**src/rtl/hazard_sched.sv**
```systemverilog
// Pipeline hazard sequencer for the 5-stage core: stall/flush/forward control,
// data-memory wait FSM with timeout abort, and saturating stall/redirect counters.
module hazard_sched #(
   parameter int unsigned MEM_TIMEOUT = 16,
   parameter int unsigned CNT_W       = 16
) (
   input  logic             clk,
   input  logic             rst,
   input  logic [4:0]       Rs1D,
   input  logic [4:0]       Rs2D,
   input  logic [4:0]       Rs1E,
   input  logic [4:0]       Rs2E,
   input  logic [4:0]       RdE,
   input  logic [4:0]       RdM,
   input  logic [4:0]       RdW,
   input  logic             RegWriteM,
   input  logic             RegWriteW,
   input  logic             ResultSrcE0,
   input  logic [1:0]       PCSrcE,
   input  logic             MemReqM,
   input  logic             MemReadyM,
   output logic             StallF,
   output logic             StallD,
   output logic             StallE,
   output logic             StallM,
   output logic             FlushD,
   output logic             FlushE,
   output logic             FlushW,
   output logic [1:0]       ForwardAE,
   output logic [1:0]       ForwardBE,
   output logic             MemErr,
   output logic [CNT_W-1:0] StallCnt,
   output logic [CNT_W-1:0] FlushCnt
);

   localparam int unsigned WCW = (MEM_TIMEOUT > 1) ? $clog2(MEM_TIMEOUT) : 1;
   localparam logic [WCW-1:0] WAIT_LAST = WCW'(MEM_TIMEOUT - 1);

   typedef enum logic {S_RUN, S_WAIT} state_t;

   state_t         state;
   logic [WCW-1:0] wait_cnt;

   logic mem_miss;
   logic timeout;
   logic abort;
   logic freeze;
   logic lw_stall;
   logic redirect;
   logic redirect_flush;
   logic any_stall;

   assign mem_miss = MemReqM && !MemReadyM;
   assign timeout  = (state == S_WAIT) && (wait_cnt == WAIT_LAST);
   // Abort only when the miss is actually still pending in the timeout cycle.
   assign abort    = timeout && mem_miss;
   assign freeze   = mem_miss && !timeout;
   assign lw_stall = ResultSrcE0 && (RdE != 5'd0) && ((RdE == Rs1D) || (RdE == Rs2D));
   assign redirect = (PCSrcE != 2'b00);

   // Hazard priority: reset > freeze > redirect > load-use.
   always_comb begin
      StallF         = 1'b0;
      StallD         = 1'b0;
      StallE         = 1'b0;
      StallM         = 1'b0;
      FlushD         = 1'b0;
      FlushE         = 1'b0;
      FlushW         = 1'b0;
      ForwardAE      = 2'b00;
      ForwardBE      = 2'b00;
      redirect_flush = 1'b0;

      if (RegWriteM && (RdM != 5'd0) && (RdM == Rs1E))      ForwardAE = 2'b10;
      else if (RegWriteW && (RdW != 5'd0) && (RdW == Rs1E)) ForwardAE = 2'b01;

      if (RegWriteM && (RdM != 5'd0) && (RdM == Rs2E))      ForwardBE = 2'b10;
      else if (RegWriteW && (RdW != 5'd0) && (RdW == Rs2E)) ForwardBE = 2'b01;

      if (rst) begin
         FlushD    = 1'b1;
         FlushE    = 1'b1;
         FlushW    = 1'b1;
         ForwardAE = 2'b00;
         ForwardBE = 2'b00;
      end else if (freeze) begin
         StallF = 1'b1;
         StallD = 1'b1;
         StallE = 1'b1;
         StallM = 1'b1;
         FlushW = 1'b1;
      end else begin
         // On abort the M instruction retires as a bubble; E still advances normally.
         if (abort) FlushW = 1'b1;
         if (redirect) begin
            FlushD         = 1'b1;
            FlushE         = 1'b1;
            redirect_flush = 1'b1;
         end else if (lw_stall) begin
            StallF = 1'b1;
            StallD = 1'b1;
            FlushE = 1'b1;
         end
      end
   end

   assign any_stall = StallF || StallD || StallE || StallM;

   // Memory-wait FSM, sticky error flag and saturating perf counters.
   always_ff @(posedge clk) begin
      if (rst) begin
         state    <= S_RUN;
         wait_cnt <= '0;
         MemErr   <= 1'b0;
         StallCnt <= '0;
         FlushCnt <= '0;
      end else begin
         case (state)
            S_RUN: begin
               if (mem_miss) begin
                  state    <= S_WAIT;
                  wait_cnt <= '0;
               end
            end
            S_WAIT: begin
               if (!mem_miss) begin
                  state <= S_RUN;
               end else if (timeout) begin
                  state  <= S_RUN;
                  MemErr <= 1'b1;
               end else begin
                  wait_cnt <= wait_cnt + WCW'(1);
               end
            end
            default: state <= S_RUN;
         endcase

         if (any_stall && (StallCnt != {CNT_W{1'b1}}))
            StallCnt <= StallCnt + CNT_W'(1);
         if (redirect_flush && (FlushCnt != {CNT_W{1'b1}}))
            FlushCnt <= FlushCnt + CNT_W'(1);
      end
   end

endmodule

```
**config.mk**
```make
export PLATFORM = asap7
export DESIGN_NAME = hazard_sched
export DESIGN_NICKNAME = d
export VERILOG_FILES = /design/src/rtl/hazard_sched.sv
export SDC_FILE = /design/constraint.sdc
export NUM_CORES = 1
export LEC_CHECK = 0
export BUFFER_PORTS_ARGS = -buffer_cell BUFx2_ASAP7_75t_R
export CAP_MARGIN = 10
export CORE_UTILIZATION = 50
export CORNER = BC
export CTS_CLUSTER_DIAMETER = 5
export DETAILED_ROUTE_END_ITERATION = 7
export PLACE_DENSITY = 0.78
export REMOVE_ABC_BUFFERS = 1
export SYNTH_ARGS = -nofsm -noshare
export SYNTH_HDL_FRONTEND = slang
export SYNTH_SLANG_ARGS = --single-unit
export TNS_END_PERCENT = 1
```
**constraint.sdc**
```tcl
# times in ps, capacitances in fF
create_clock -name clk -period 260 [get_ports clk]
set_clock_uncertainty 10 [all_clocks]
set_input_delay 39 -clock clk [delete_from_list [all_inputs] [get_ports clk]]
set_output_delay 39 -clock clk [all_outputs]
set_load 5 [all_outputs]
```
## Yosys cells after proc, flatten, opt, wreduce, memory -nomap -nowiden

Index checks and enable logic that the tools add are counted.

- $add $sub $neg: 3
- Equal/unequal tests: 12
- Mux-type cells: 30
- Bitwise logic cells: 1
- Reduce and logical (&&, ||, !) cells: 25

Operators by type and width:

| operator | number |
|---|---|
| $add 16x1->16 const B | 2 |
| $ne 16x16->1 const B | 2 |
| $eq 5x5->1 | 6 |
| $mux 1 | 21 |
| $reduce_bool 5->1 | 3 |
| $logic_and 1x1->1 | 14 |
| $mux 4 | 3 |
| $mux 2 | 4 |
| $pmux 4 s2 | 1 |
| $reduce_and 3->1 | 2 |
| $add 4x1->4 const B | 1 |
| $eq 4x4->1 const B | 1 |
| $ne 2x2->1 const B | 2 |
| $logic_or 1x1->1 | 3 |
| $logic_not 1->1 | 2 |
| $ne 2x1->1 const B | 1 |
| $pmux 1 s2 | 1 |
| $reduce_bool 2->1 | 1 |
| $not 1->1 | 1 |

- Flip-flop bits (word level): 38
- Input bits: 44
- Output and inout bits: 44
- Logic and storage cells: 76

## Depth between registers and ports, before layout

Gate-level depths: netlist of run 1.

- Word-level depth: 10
- Mapped depth: 7
- Mapped depth without buffers: 6

## Least setup slack after synthesis of run 1

OpenSTA, ideal clock, no wires.

- Kind: register -> register
- Start point: reg state
- End point: reg FlushCnt[9]
- Library setup time: 15.2 ps
- Arrival time: 217.7 ps
- Required time: 234.8 ps
- Setup slack: 17.1 ps
- Stages on the path, launching flop included: 8
- Buffers on the path: 1
- Period minus slack after synthesis: 242.9 ps
- Cell sequence: DFFHQNx1 OR5x1 AO32x1 OR2x2 BUFx6f OR5x1 NAND2x1 AND3x2

- Cells in the longest elaborated chain, start to end: 6

Ends and longest elaborated chain:

| element | line | text |
|---|---|---|
| from (decl) | 41 | `state_t state;` |
| from (signal assigned) | 112 | `state <= S_RUN;` |
| from (signal assigned) | 121 | `state <= S_WAIT;` |
| from (signal assigned) | 127 | `state <= S_RUN;` |
| $logic_and 1x1->1 | 54 | `assign timeout = (state == S_WAIT) && (wait_cnt == WAIT_LAST);` |
| $logic_not 1->1 | 57 | `assign freeze = mem_miss && !timeout;` |
| $logic_and 1x1->1 | 57 |  |
| $mux 1 | 86 | `end else if (freeze) begin` |
| $mux 1 | 80 | `if (rst) begin` |
| $logic_and 1x1->1 | 140 | `if (redirect_flush && (FlushCnt != {CNT_W{1'b1}}))` |
| to (signal assigned) | 141 | `FlushCnt <= FlushCnt + CNT_W'(1);` |
| to (decl) | 33 | `output logic [CNT_W-1:0] FlushCnt` |

Every way passes these cells.
A chain may end at the register's enable or synchronous reset.

## Final worst setup path of run 1

- Start point: reg wait_cnt[3]
- End point: out StallD

- Cells in the longest elaborated chain, start to end: 6

Ends and longest elaborated chain:

| element | line | text |
|---|---|---|
| from (decl) | 42 | `logic [WCW-1:0] wait_cnt;` |
| from (signal assigned) | 132 | `wait_cnt <= wait_cnt + WCW'(1);` |
| $eq 4x4->1 | 54 |  |
| $logic_and 1x1->1 | 54 |  |
| $logic_not 1->1 | 57 |  |
| $logic_and 1x1->1 | 57 |  |
| $mux 1 | 86 |  |
| $mux 1 | 80 |  |
| to (decl) | 23 | `output logic StallD,` |

Every way passes these cells.

==> results of run 1 <==
==> Yosys cell counts (2+ instances only) <==
cell	n	area, µm²
INVx1	44	1.925
DFFHQNx1	38	11.08
XNOR2x2	24	3.849
OR3x1	22	1.925
NOR2x1	15	1.312
AND2x2	14	1.225
AND3x1	12	1.050
OR4x1	12	1.225
AO21x1	10	0.8748
XOR2x2	10	1.604
NAND2x1	9	0.7873
OR5x1	9	1.050
AND4x1	8	0.8165
BUFx2	7	0.5103
OR2x2	7	0.6124
OA211x2	6	0.6998
OA21x2	6	0.6124
AND5x1	5	0.5832
OAI21x1	5	0.5832
XNOR2x1	5	0.8748
AO32x1	3	0.3499
AOI211x1	3	0.5249
AND3x2	2	0.2041
AO221x1	2	0.2916
AOI21x1	2	0.2333
BUFx6f	2	0.2916
NOR3x1	2	0.3208
OA31x2	2	0.4374
==> worst register-to-register path, delay by kind of cell (launching register included) <==
kind / cells / stage delay, ps
simple gates: 4 / 113
flops: 1 / 43
compound gates: 2 / 47
buf+inv: 2 / 29
==> routing by layer <==
layer	global-route usage, %	share of wire, %	vias to the layer above
M1	-	-	1194
M2	15.62	36	1546
M6	0	0	0
M7	0	0	-
M4	4.126	10	50
M5	2.964	6.0	0
M3	16.93	48	165
==> power groups by stage <==
stage | logic, mW | registers, mW | clock network, mW
final | 0.0988 | 0.223 | 0.191
after global routing | 0.103 | 0.223 | 0.200
after CTS | 0.0966 | 0.223 | 0.192
after detailed placement | 0.0951 | 0.232 | 0
after global placement | 0.0943 | 0.232 | 0
after floorplan | 0.0593 | 0.233 | 0
==> cells in the final DEF (no fill, tap or decap), types with 6 or more instances in the layout <==
| cell type | instances |
|---|---|
| OR3x1 | 22 |
| AND3x1 | 11 |
| INVx1 | 44 |
| OR4x1 | 12 |
| AO21x1 | 10 |
| XNOR2x2 | 24 |
| DFFHQNx1 | 38 |
| NAND2x1 | 9 |
| XOR2x2 | 10 |
| OA21x2 | 6 |
| AND2x2 | 13 |
| OA211x2 | 6 |
| OR2x2 | 7 |
| BUFx2 | 91 |
| OR5x1 | 9 |
| BUFx3 | 18 |
| NOR2x1 | 15 |
| AND4x1 | 8 |
==> kinds of logic after synthesis <==
logic type	count (synthesis)
and+or+nand+nor	119
buffers and inverters	54
AOI/OAI and AO/OA	40
xor gates and xnor gates	39
DFF	38
==> worst max path at each step <==
stage                             start                        to  depth (start not counted)
5_1_grt        wait_cnt[3]$_SDFFE_PP0P_                    FlushE                          6
3_5_place_dp   wait_cnt[1]$_SDFFE_PP0P_  StallCnt[6]$_SDFFE_PP0P_                          6
4_1_cts        wait_cnt[2]$_SDFFE_PP0P_                    FlushE                          6
3_3_place_gp   wait_cnt[1]$_SDFFE_PP0P_  StallCnt[6]$_SDFFE_PP0P_                          6
6_report       wait_cnt[3]$_SDFFE_PP0P_                    StallD                          6
2_1_floorplan          state$_SDFF_PP0_                    FlushE                          5
==> registers in the layout (all words and copies together), names as in the netlist <==
signal / flops
FlushCnt: 16
StallCnt: 16
wait_cnt: 4
MemErr: 1
state: 1
==> per-stage QoR <==
step / power, mW / worst slack [ps]
5_1_grt: 0.5261 / -0.009895
3_3_place_gp: 0.3264 / 18.28
4_1_cts: 0.5115 / 1.076
6_report: 0.5131 / 5.774
3_5_place_dp: 0.3271 / 15.39
2_1_floorplan: 0.2923 / 17.03
==> cell type report <==
cell class	count	share of cell area (%)
repair buffers	104	16.88
multi-input cells	198	48.76
well taps	62	3.891
flip-flops and latches	38	23.85
clock buffers	8	2.479
inverters	44	4.142
==> what timing repair did <==
item | CTS | global route
pin swaps | 3 | 2
resized for setup | 2 | 1
setup endpoints to repair | 4 | 3
hold buffers | 0 | 0
setup buffers | 4 | 4
==> flow_summary.toml, run 1 <==
[outcome]
status = "finished, final reports clean"

[synthesis]
synth_comb_area_leader = "simple AND/OR/NAND/NOR gates"
synth-compound-area-share_pct = 13.27
synth_cell_type_count = 32
synth_seq_cells = 38
synth.avg_cell_area_um2 = 0.1258
async_flop_share_pct = 0
synthCells = 290
synth_seq_area_share_pct = 30.38
synth_fa_ha_area_share_pct = 0
syn_area_um2 = 36.48
synth_ff_type = "DFFHQNx1"
synth-xor-area-share_pct = 17.35
synthSimpleGateAreaFrac_pct = 31.29
ys_warn_count = 1

[cts]
cts_tree = "built"
clock_path_buffers = 2
clk_latency_ps = 40
clock_sinks = 38
htreeDepth = 2
root_buffer = "BUFx2"
clkTransAtPathRegs_ps = 29
numCtsBuffers = 5

[floorplanning]
coreArea_um2 = 70.96
io_pins = 88
die_h_um = 10.54
start_util_pct = 51.41
dieArea_um2 = 111.1
num_rows = 31
die_w_um = 10.54

[cells_and_area]
fin_util_pct = 65.48
fin_nets = 435
multi_input_area_um2 = 22.66
stdcell_count = 454
seq_area_um2 = 11.08
diodes = 0
fin_area_um2 = 46.47
n_fill_cell = 411
area_delta_synth_final_pct = 27.38
layout-drive-gt1-share_pct = 47.45

[min_path]
hold_path_class = "in -> reg"
min_to = "StallCnt[9]$_SDFFE_PP0P_"
hold_depth = 3
hold_start = "rst"

[run]
max_cap_violations = 0

[drt]
dr_wl_m4_um = 76
wire_per_inst_um = 1.619
wl_m3_um = 354
postRouteAntennaNets = 0
vias = 2955
drc = 0
drt_iter0_markers = 40
wl_m2_um = 261
dr.pass1.iters = 6
drt-vias-per-instance = 6.509
drt-total-wl_um = 735

[power]
vdd_drop_max_v = 0.003128
p_sw_mw = 0.1237
p_clk_share_pct = 37.3
pwr-share-seq_pct = 43.5
leakagePower_nw = 31.20
combPwrFrac_pct = 19.3
switching_share_pct = 24.10
power_density_nw_per_um2 = 11040
p_int_mw = 0.3894

[critical_path]
crit_family = "simple AND/OR/NAND/NOR gates"
crit_slowest_cell = "DFFHQNx1"
worstRegToRegCells = 8
max_stage_delay_ps = 43
r2r_slack_ps = 11
crit_chain = "OR5x1 -> BUFx3 -> AND3x2 -> OR2x2 -> AND2x2 -> BUFx2"
regToRegStartpoint = "wait_cnt[3]$_SDFFE_PP0P_"
crit_buf_inv = 2
endpoint_kind = "primary output"
path_class = "reg -> out"
critPathMaxFanout = 5
r2r-end = "StallCnt[9]$_SDFFE_PP0P_"
startpoint_type = "flip-flop"
crit_arrival_ps = 205
critPathRequiredTime_ps = 211

[timing]
maxSlewViolCount = 0
min_period_ps = 254.2
relSlewSlack_pct = 78.19
hold_viol_final = 0
hold_ws_ps = 21.70
finalSetupViolCount = 0
max_freq_ghz = 3.934
worst_pin_slew_ps = 69.81
tns_ps = 0
post-route-period-util_pct = 97.78

[global_route]
grt_remaining_overflow = 0
grt_pass1_vias = 2896
groute.usage.overall_pct = 8.149
grt_max_degree = 18
grt_first_pass_wirelength_um = 1202

[place]
place_area_um2 = 44.53
post-dp-hpwl_um = 598.5
portBuffers = 87
dp_cells = 438
place_congestion = 0.5422
Power figures use the tool's default switching activity.
==> run 2: changes to the inputs <==
--- a/constraint.sdc
+++ b/constraint.sdc
@@ -5,2 +5,2 @@
 set_output_delay 39 -clock clk [all_outputs]
-set_load 5 [all_outputs]
+set_load 10 [all_outputs]
==> run 2 against run 1 <==
Via count grew 0.14%. Fmax shrank 0.88%. Sequential power is essentially flat. Critical endpoint unchanged. First-iteration DRC count grew 57%. Non-clock buffer count grew 2. Global-route usage grew 0.21 points. Final cell count grew 0.44%. Setup slack lost 2.3 ps. Die area is the same.
==> flow_summary.toml, run 2 (synthesized netlist as in run 1, its figures left out) <==
[outcome]
status = "finished, final reports clean"

[timing]
max_freq_ghz = 3.899
hold_viol_final = 0
tns_ps = 0
post-route-period-util_pct = 98.65
worst_pin_slew_ps = 71.95
min_period_ps = 256.5
rsz0062_at_grt = "true"
layout_setup_ws_ps = 3.508
maxSlewViolCount = 0
finalSetupViolCount = 0
relSlewSlack_pct = 77.52

[global_route]
groute.usage.overall_pct = 8.361
grt_remaining_overflow = 0
grt_first_pass_wirelength_um = 1231
grt_max_degree = 18
grt_pass1_vias = 2903

[place]
place_congestion = 0.5369
post-dp-hpwl_um = 600.9
portBuffers = 87
pre_cts_ws_ps = 17.73

[drt]
drc = 0
wl_m3_um = 352
wl_m2_um = 266
dr_wl_m4_um = 83
postRouteAntennaNets = 0
dr.pass1.iters = 3
wire_per_inst_um = 1.634
drt-vias-per-instance = 6.489
vias = 2959
drt-total-wl_um = 745
drt_iter0_markers = 63

[cells_and_area]
layout.cells.most_common_list = "BUFx2, INVx1, DFFHQNx1, XNOR2x2, OR3x1"
reg_top3 = "FlushCnt: 16 flops, StallCnt: 16 flops, wait_cnt: 4 flops"
fin_util_pct = 65.93
layout-drive-gt1-share_pct = 47.72
area_delta_synth_final_pct = 28.26
diodes = 0
layout_commonest_cell = "BUFx2"
fin_nets = 437
n_fill_cell = 407

[floorplanning]
coreArea_um2 = 70.96
start_util_pct = 51.41
io_pins = 88
die_h_um = 10.54
dieArea_um2 = 111.1
num_rows = 31
die_w_um = 10.54

[cts]
htreeDepth = 2
ctsHoldBuffers = 0
clock_sinks = 38
numCtsBuffers = 5
clk_latency_ps = 40
root_buffer = "BUFx2"
clock_path_buffers = 2
clkTransAtPathRegs_ps = 27
cts_tree = "built"

[critical_path]
crit_slowest_cell = "DFFHQNx1"
endpoint_kind = "primary output"
path_class = "reg -> out"
crit_arrival_ps = 207
r2r_slack_ps = 11
crit_chain = "OR5x1 -> BUFx3 -> AND3x2 -> OR2x2 -> AND2x2 -> BUFx4f"
critPathMaxFanout = 5
crit_path_start = "state$_SDFF_PP0_"
critPathRequiredTime_ps = 211
startpoint_type = "flip-flop"
regToRegStartpoint = "state$_SDFF_PP0_"
max_stage_delay_ps = 42
r2r-end = "StallCnt[9]$_SDFFE_PP0P_"
crit_end = "StallD"
worstRegToRegCells = 8

[power]
power_density_nw_per_um2 = 11140
leakagePower_nw = 31.96
vdd_drop_max_v = 0.003990

[min_path]
hold_path_class = "in -> reg"

[run]
max_cap_violations = 0
-- run 2: cell count changes in the layout (fill, tap and decap cells not counted), sizes merged --
cell	delta
BUF	+2
-- run 2: how the worst min path moves through the flow --
stage                                 to  cells past startpoint                 from  slack [ps]
2_1_floorplan  StallCnt[14]$_SDFFE_PP0P_                      1                  rst          24
3_3_place_gp         MemErr$_SDFFE_PP0P_                      2  MemErr$_SDFFE_PP0P_          37
3_5_place_dp         MemErr$_SDFFE_PP0P_                      2  MemErr$_SDFFE_PP0P_          36
4_1_cts                 state$_SDFF_PP0_                      3              MemReqM          24
5_1_grt                 state$_SDFF_PP0_                      3              MemReqM          20
6_report                state$_SDFF_PP0_                      3              MemReqM          22
-- run 2: final cells by class --
class,count,area [µm²],share of cell area [%]
Inverter,44,1.925,4.113
Tap cell,62,1.808,3.864
Timing Repair Buffer,106,8.165,17.45
Clock buffer,8,1.152,2.462
Multi-Input combinational cell,198,22.66,48.43
Sequential cell,38,11.08,23.68
-- run 2: where the power goes --
| part | internal (mW) | switching, mW |
|---|---|---|
| combinational | 0.0556 | 0.0503 |
| sequential | 0.221 | 0.00135 |
| clock | 0.112 | 0.0802 |
| total | 0.389 | 0.132 |
-- run 2: through the flow --
stage	power [mW]	instances	area [µm²]	hold WS (ps)
2_1_floorplan	0.2992	280	35.59	24.26
3_3_place_gp	0.3338	442	44.88	36.69
3_5_place_dp	0.3345	442	44.88	36.35
4_1_cts	0.5212	455	46.57	24.00
5_1_grt	0.5335	456	46.79	20.11
6_report	0.5213	456	46.79	22.08
-- run 2: critical path, delay by kind of cell (launching register included) --
family	cells	cell delay, ps
buf+inv	2	35
flops	1	42
simple gates	4	89
-- run 2: per-layer routing --
layer / part of all wire, % / GRT usage, %
M6: 0 / 0
M3: 47 / 16.76
M5: 5.9 / 2.850
M2: 36 / 16.71
M7: 0 / 0
M4: 11 / 4.454
-- run 2: timing repair --
item | CTS | global route
setup endpoints to repair | 4 | 3
resized for setup | 4 | 5
pin swaps | 3 | 0
setup buffers | 5 | 1
==> run 3: changes to the inputs <==
REMOVE_ABC_BUFFERS = unset   (was 1)
==> run 3 against run 2 <==
Sequential cell count did not move. Power is 6.4% lower. First-iteration DRC count down 6.3%. Via count shrank 0.20%. Critical path depth unchanged. Routed wire length is 2.7% higher. Final cell count is 0.44% higher. Count of clock-buffer cells in the layout is 1 lower. Setup slack worse by 0.68 ps. Sequential share of layout area is 0.15 points lower. Sequential power is essentially flat. Combinational power barely moved. Largest power group unchanged.
==> flow_summary.toml, run 3 (synthesized netlist as in run 1, its figures left out) <==
[synthesis]
syn_nets = 334

[floorplanning]
io_pins = 88
die_h_um = 10.54
coreArea_um2 = 70.96
dieArea_um2 = 111.1
num_rows = 31
die_w_um = 10.54
start_util_pct = 51.41

[min_path]
hold_start = "rst"
hold_path_class = "in -> reg"

[cts]
htreeDepth = 2
clock_sinks = 38
clock_path_buffers = 2
ctsHoldBuffers = 0
numCtsBuffers = 5
cts_tree = "built"
clkTransAtPathRegs_ps = 28
clk_latency_ps = 40
root_buffer = "BUFx2"

[cells_and_area]
n_fill_cell = 378
multi_input_area_um2 = 22.96
layout-drive-gt1-share_pct = 48.74
area_delta_synth_final_pct = 29.10
layout_commonest_cell = "BUFx2"
reg_top3 = "FlushCnt: 16 flops, StallCnt: 16 flops, wait_cnt: 4 flops"
layout.cells.most_common_list = "BUFx2, INVx1, DFFHQNx1, XNOR2x2, OR3x1"
fin_nets = 439
fin_util_pct = 66.37
seq_area_um2 = 11.08
diodes = 0

[timing]
max_freq_ghz = 3.888
min_period_ps = 257.2
hold_viol_final = 0
post-route-period-util_pct = 98.91
relSlewSlack_pct = 81.80
worst_pin_slew_ps = 58.24
finalSetupViolCount = 0
tns_ps = 0
maxSlewViolCount = 0
hold_ws_ps = 24.00
rsz0062_at_grt = "true"

[power]
combPwrFrac_pct = 22.1
vdd_drop_max_v = 0.003014
leakagePower_nw = 32.34
p_int_mw = 0.3584
pwr-share-seq_pct = 45.7
switching_share_pct = 26.53
p_sw_mw = 0.1295
p_clk_share_pct = 32.2
power_density_nw_per_um2 = 10360
power_mw = 0.4879

[critical_path]
r2r_slack_ps = 9
path_class = "reg -> out"
crit_path_start = "state$_SDFF_PP0_"
regToRegStartpoint = "state$_SDFF_PP0_"
crit_end = "FlushE"
critPathRequiredTime_ps = 211
startpoint_type = "flip-flop"
crit_arrival_ps = 208
critPathMaxFanout = 3
r2r-end = "StallCnt[2]$_SDFFE_PP0P_"
endpoint_kind = "primary output"
worstRegToRegCells = 8

[drt]
drt-total-wl_um = 765
drt-vias-per-instance = 6.448
dr.pass1.iters = 4
drt_iter0_markers = 59
drc = 0
wire_per_inst_um = 1.670
vias = 2953
postRouteAntennaNets = 0

[place]
post-dp-hpwl_um = 609.5
place_congestion = 0.5598
portBuffers = 87

[global_route]
grt_remaining_overflow = 0
grt_max_degree = 31
groute.usage.overall_pct = 8.465
grt_pass1_vias = 2951
grt_first_pass_wirelength_um = 1240

[outcome]
status = "finished, final reports clean"

[run]
max_cap_violations = 0
run 3: how the worst min path moves through the flow:
stage | slack [ps] | endpoint | cells after the start
after global placement | 37 | StallCnt[14]$_SDFFE_PP0P_ | 1
after detailed placement | 37 | StallCnt[14]$_SDFFE_PP0P_ | 1
final | 24 | StallCnt[14]$_SDFFE_PP0P_ | 3
after floorplan | 35 | MemErr$_SDFFE_PP0P_ | 2
after CTS | 20 | state$_SDFF_PP0_ | 3
after global routing | 24 | MemErr$_SDFFE_PP0P_ | 3
run 3: timing repair:
action,4_1_cts,5_1_grt
resized for setup,5,9
setup buffers,5,6
pin swaps,2,4
setup endpoints to repair,4,3
run 3: layout make-up:
cell class / count / share of cell area (%)
Sequential cell: 38 / 23.53
Clock buffer: 7 / 1.765
Tap cell: 62 / 3.839
Inverter: 44 / 4.118
Multi-Input combinational cell: 198 / 48.76
Clock inverter: 1 / 0.1548
Timing Repair Buffer: 108 / 17.83
run 3: per-layer routing:
| layer | vias to the layer above | routed length (µm) | GRT usage, % |
|---|---|---|---|
| M1 | 1200 | - | - |
| M4 | 77 | 74 | 3.322 |
| M2 | 1493 | 262 | 17.44 |
| M5 | 0 | 78 | 4.939 |
| M3 | 183 | 350 | 15.92 |
| M7 | - | 0 | 0 |
| M6 | 0 | 0 | 0 |
run 3: metrics by stage:
stage               instance area (µm²)  setup WS, ps  cells
finish                            47.09         2.828    458
global route                      47.09        -2.468    458
CTS                               46.10         1.996    452
detailed placement                44.64         13.40    439
global placement                  44.64         17.12    439
floorplan                         36.51         4.387    290
run 3: critical path, cell delays in order (launching register included):
cell	delay, ps
DFFHQNx1	42
OR5x1	42
AO32x1	30
AND2x4	18
INVx2	6
AO21x2	12
BUFx6f	16
run 3: power groups by stage:
| stage | clock (mW) | combinational (mW) | sequential [mW] |
|---|---|---|---|
| after floorplan | 0 | 0.0721 | 0.233 |
| after CTS | 0.158 | 0.104 | 0.223 |
| after detailed placement | 0 | 0.102 | 0.232 |
| after global routing | 0.166 | 0.112 | 0.223 |
| after global placement | 0 | 0.101 | 0.232 |
| final | 0.157 | 0.108 | 0.223 |
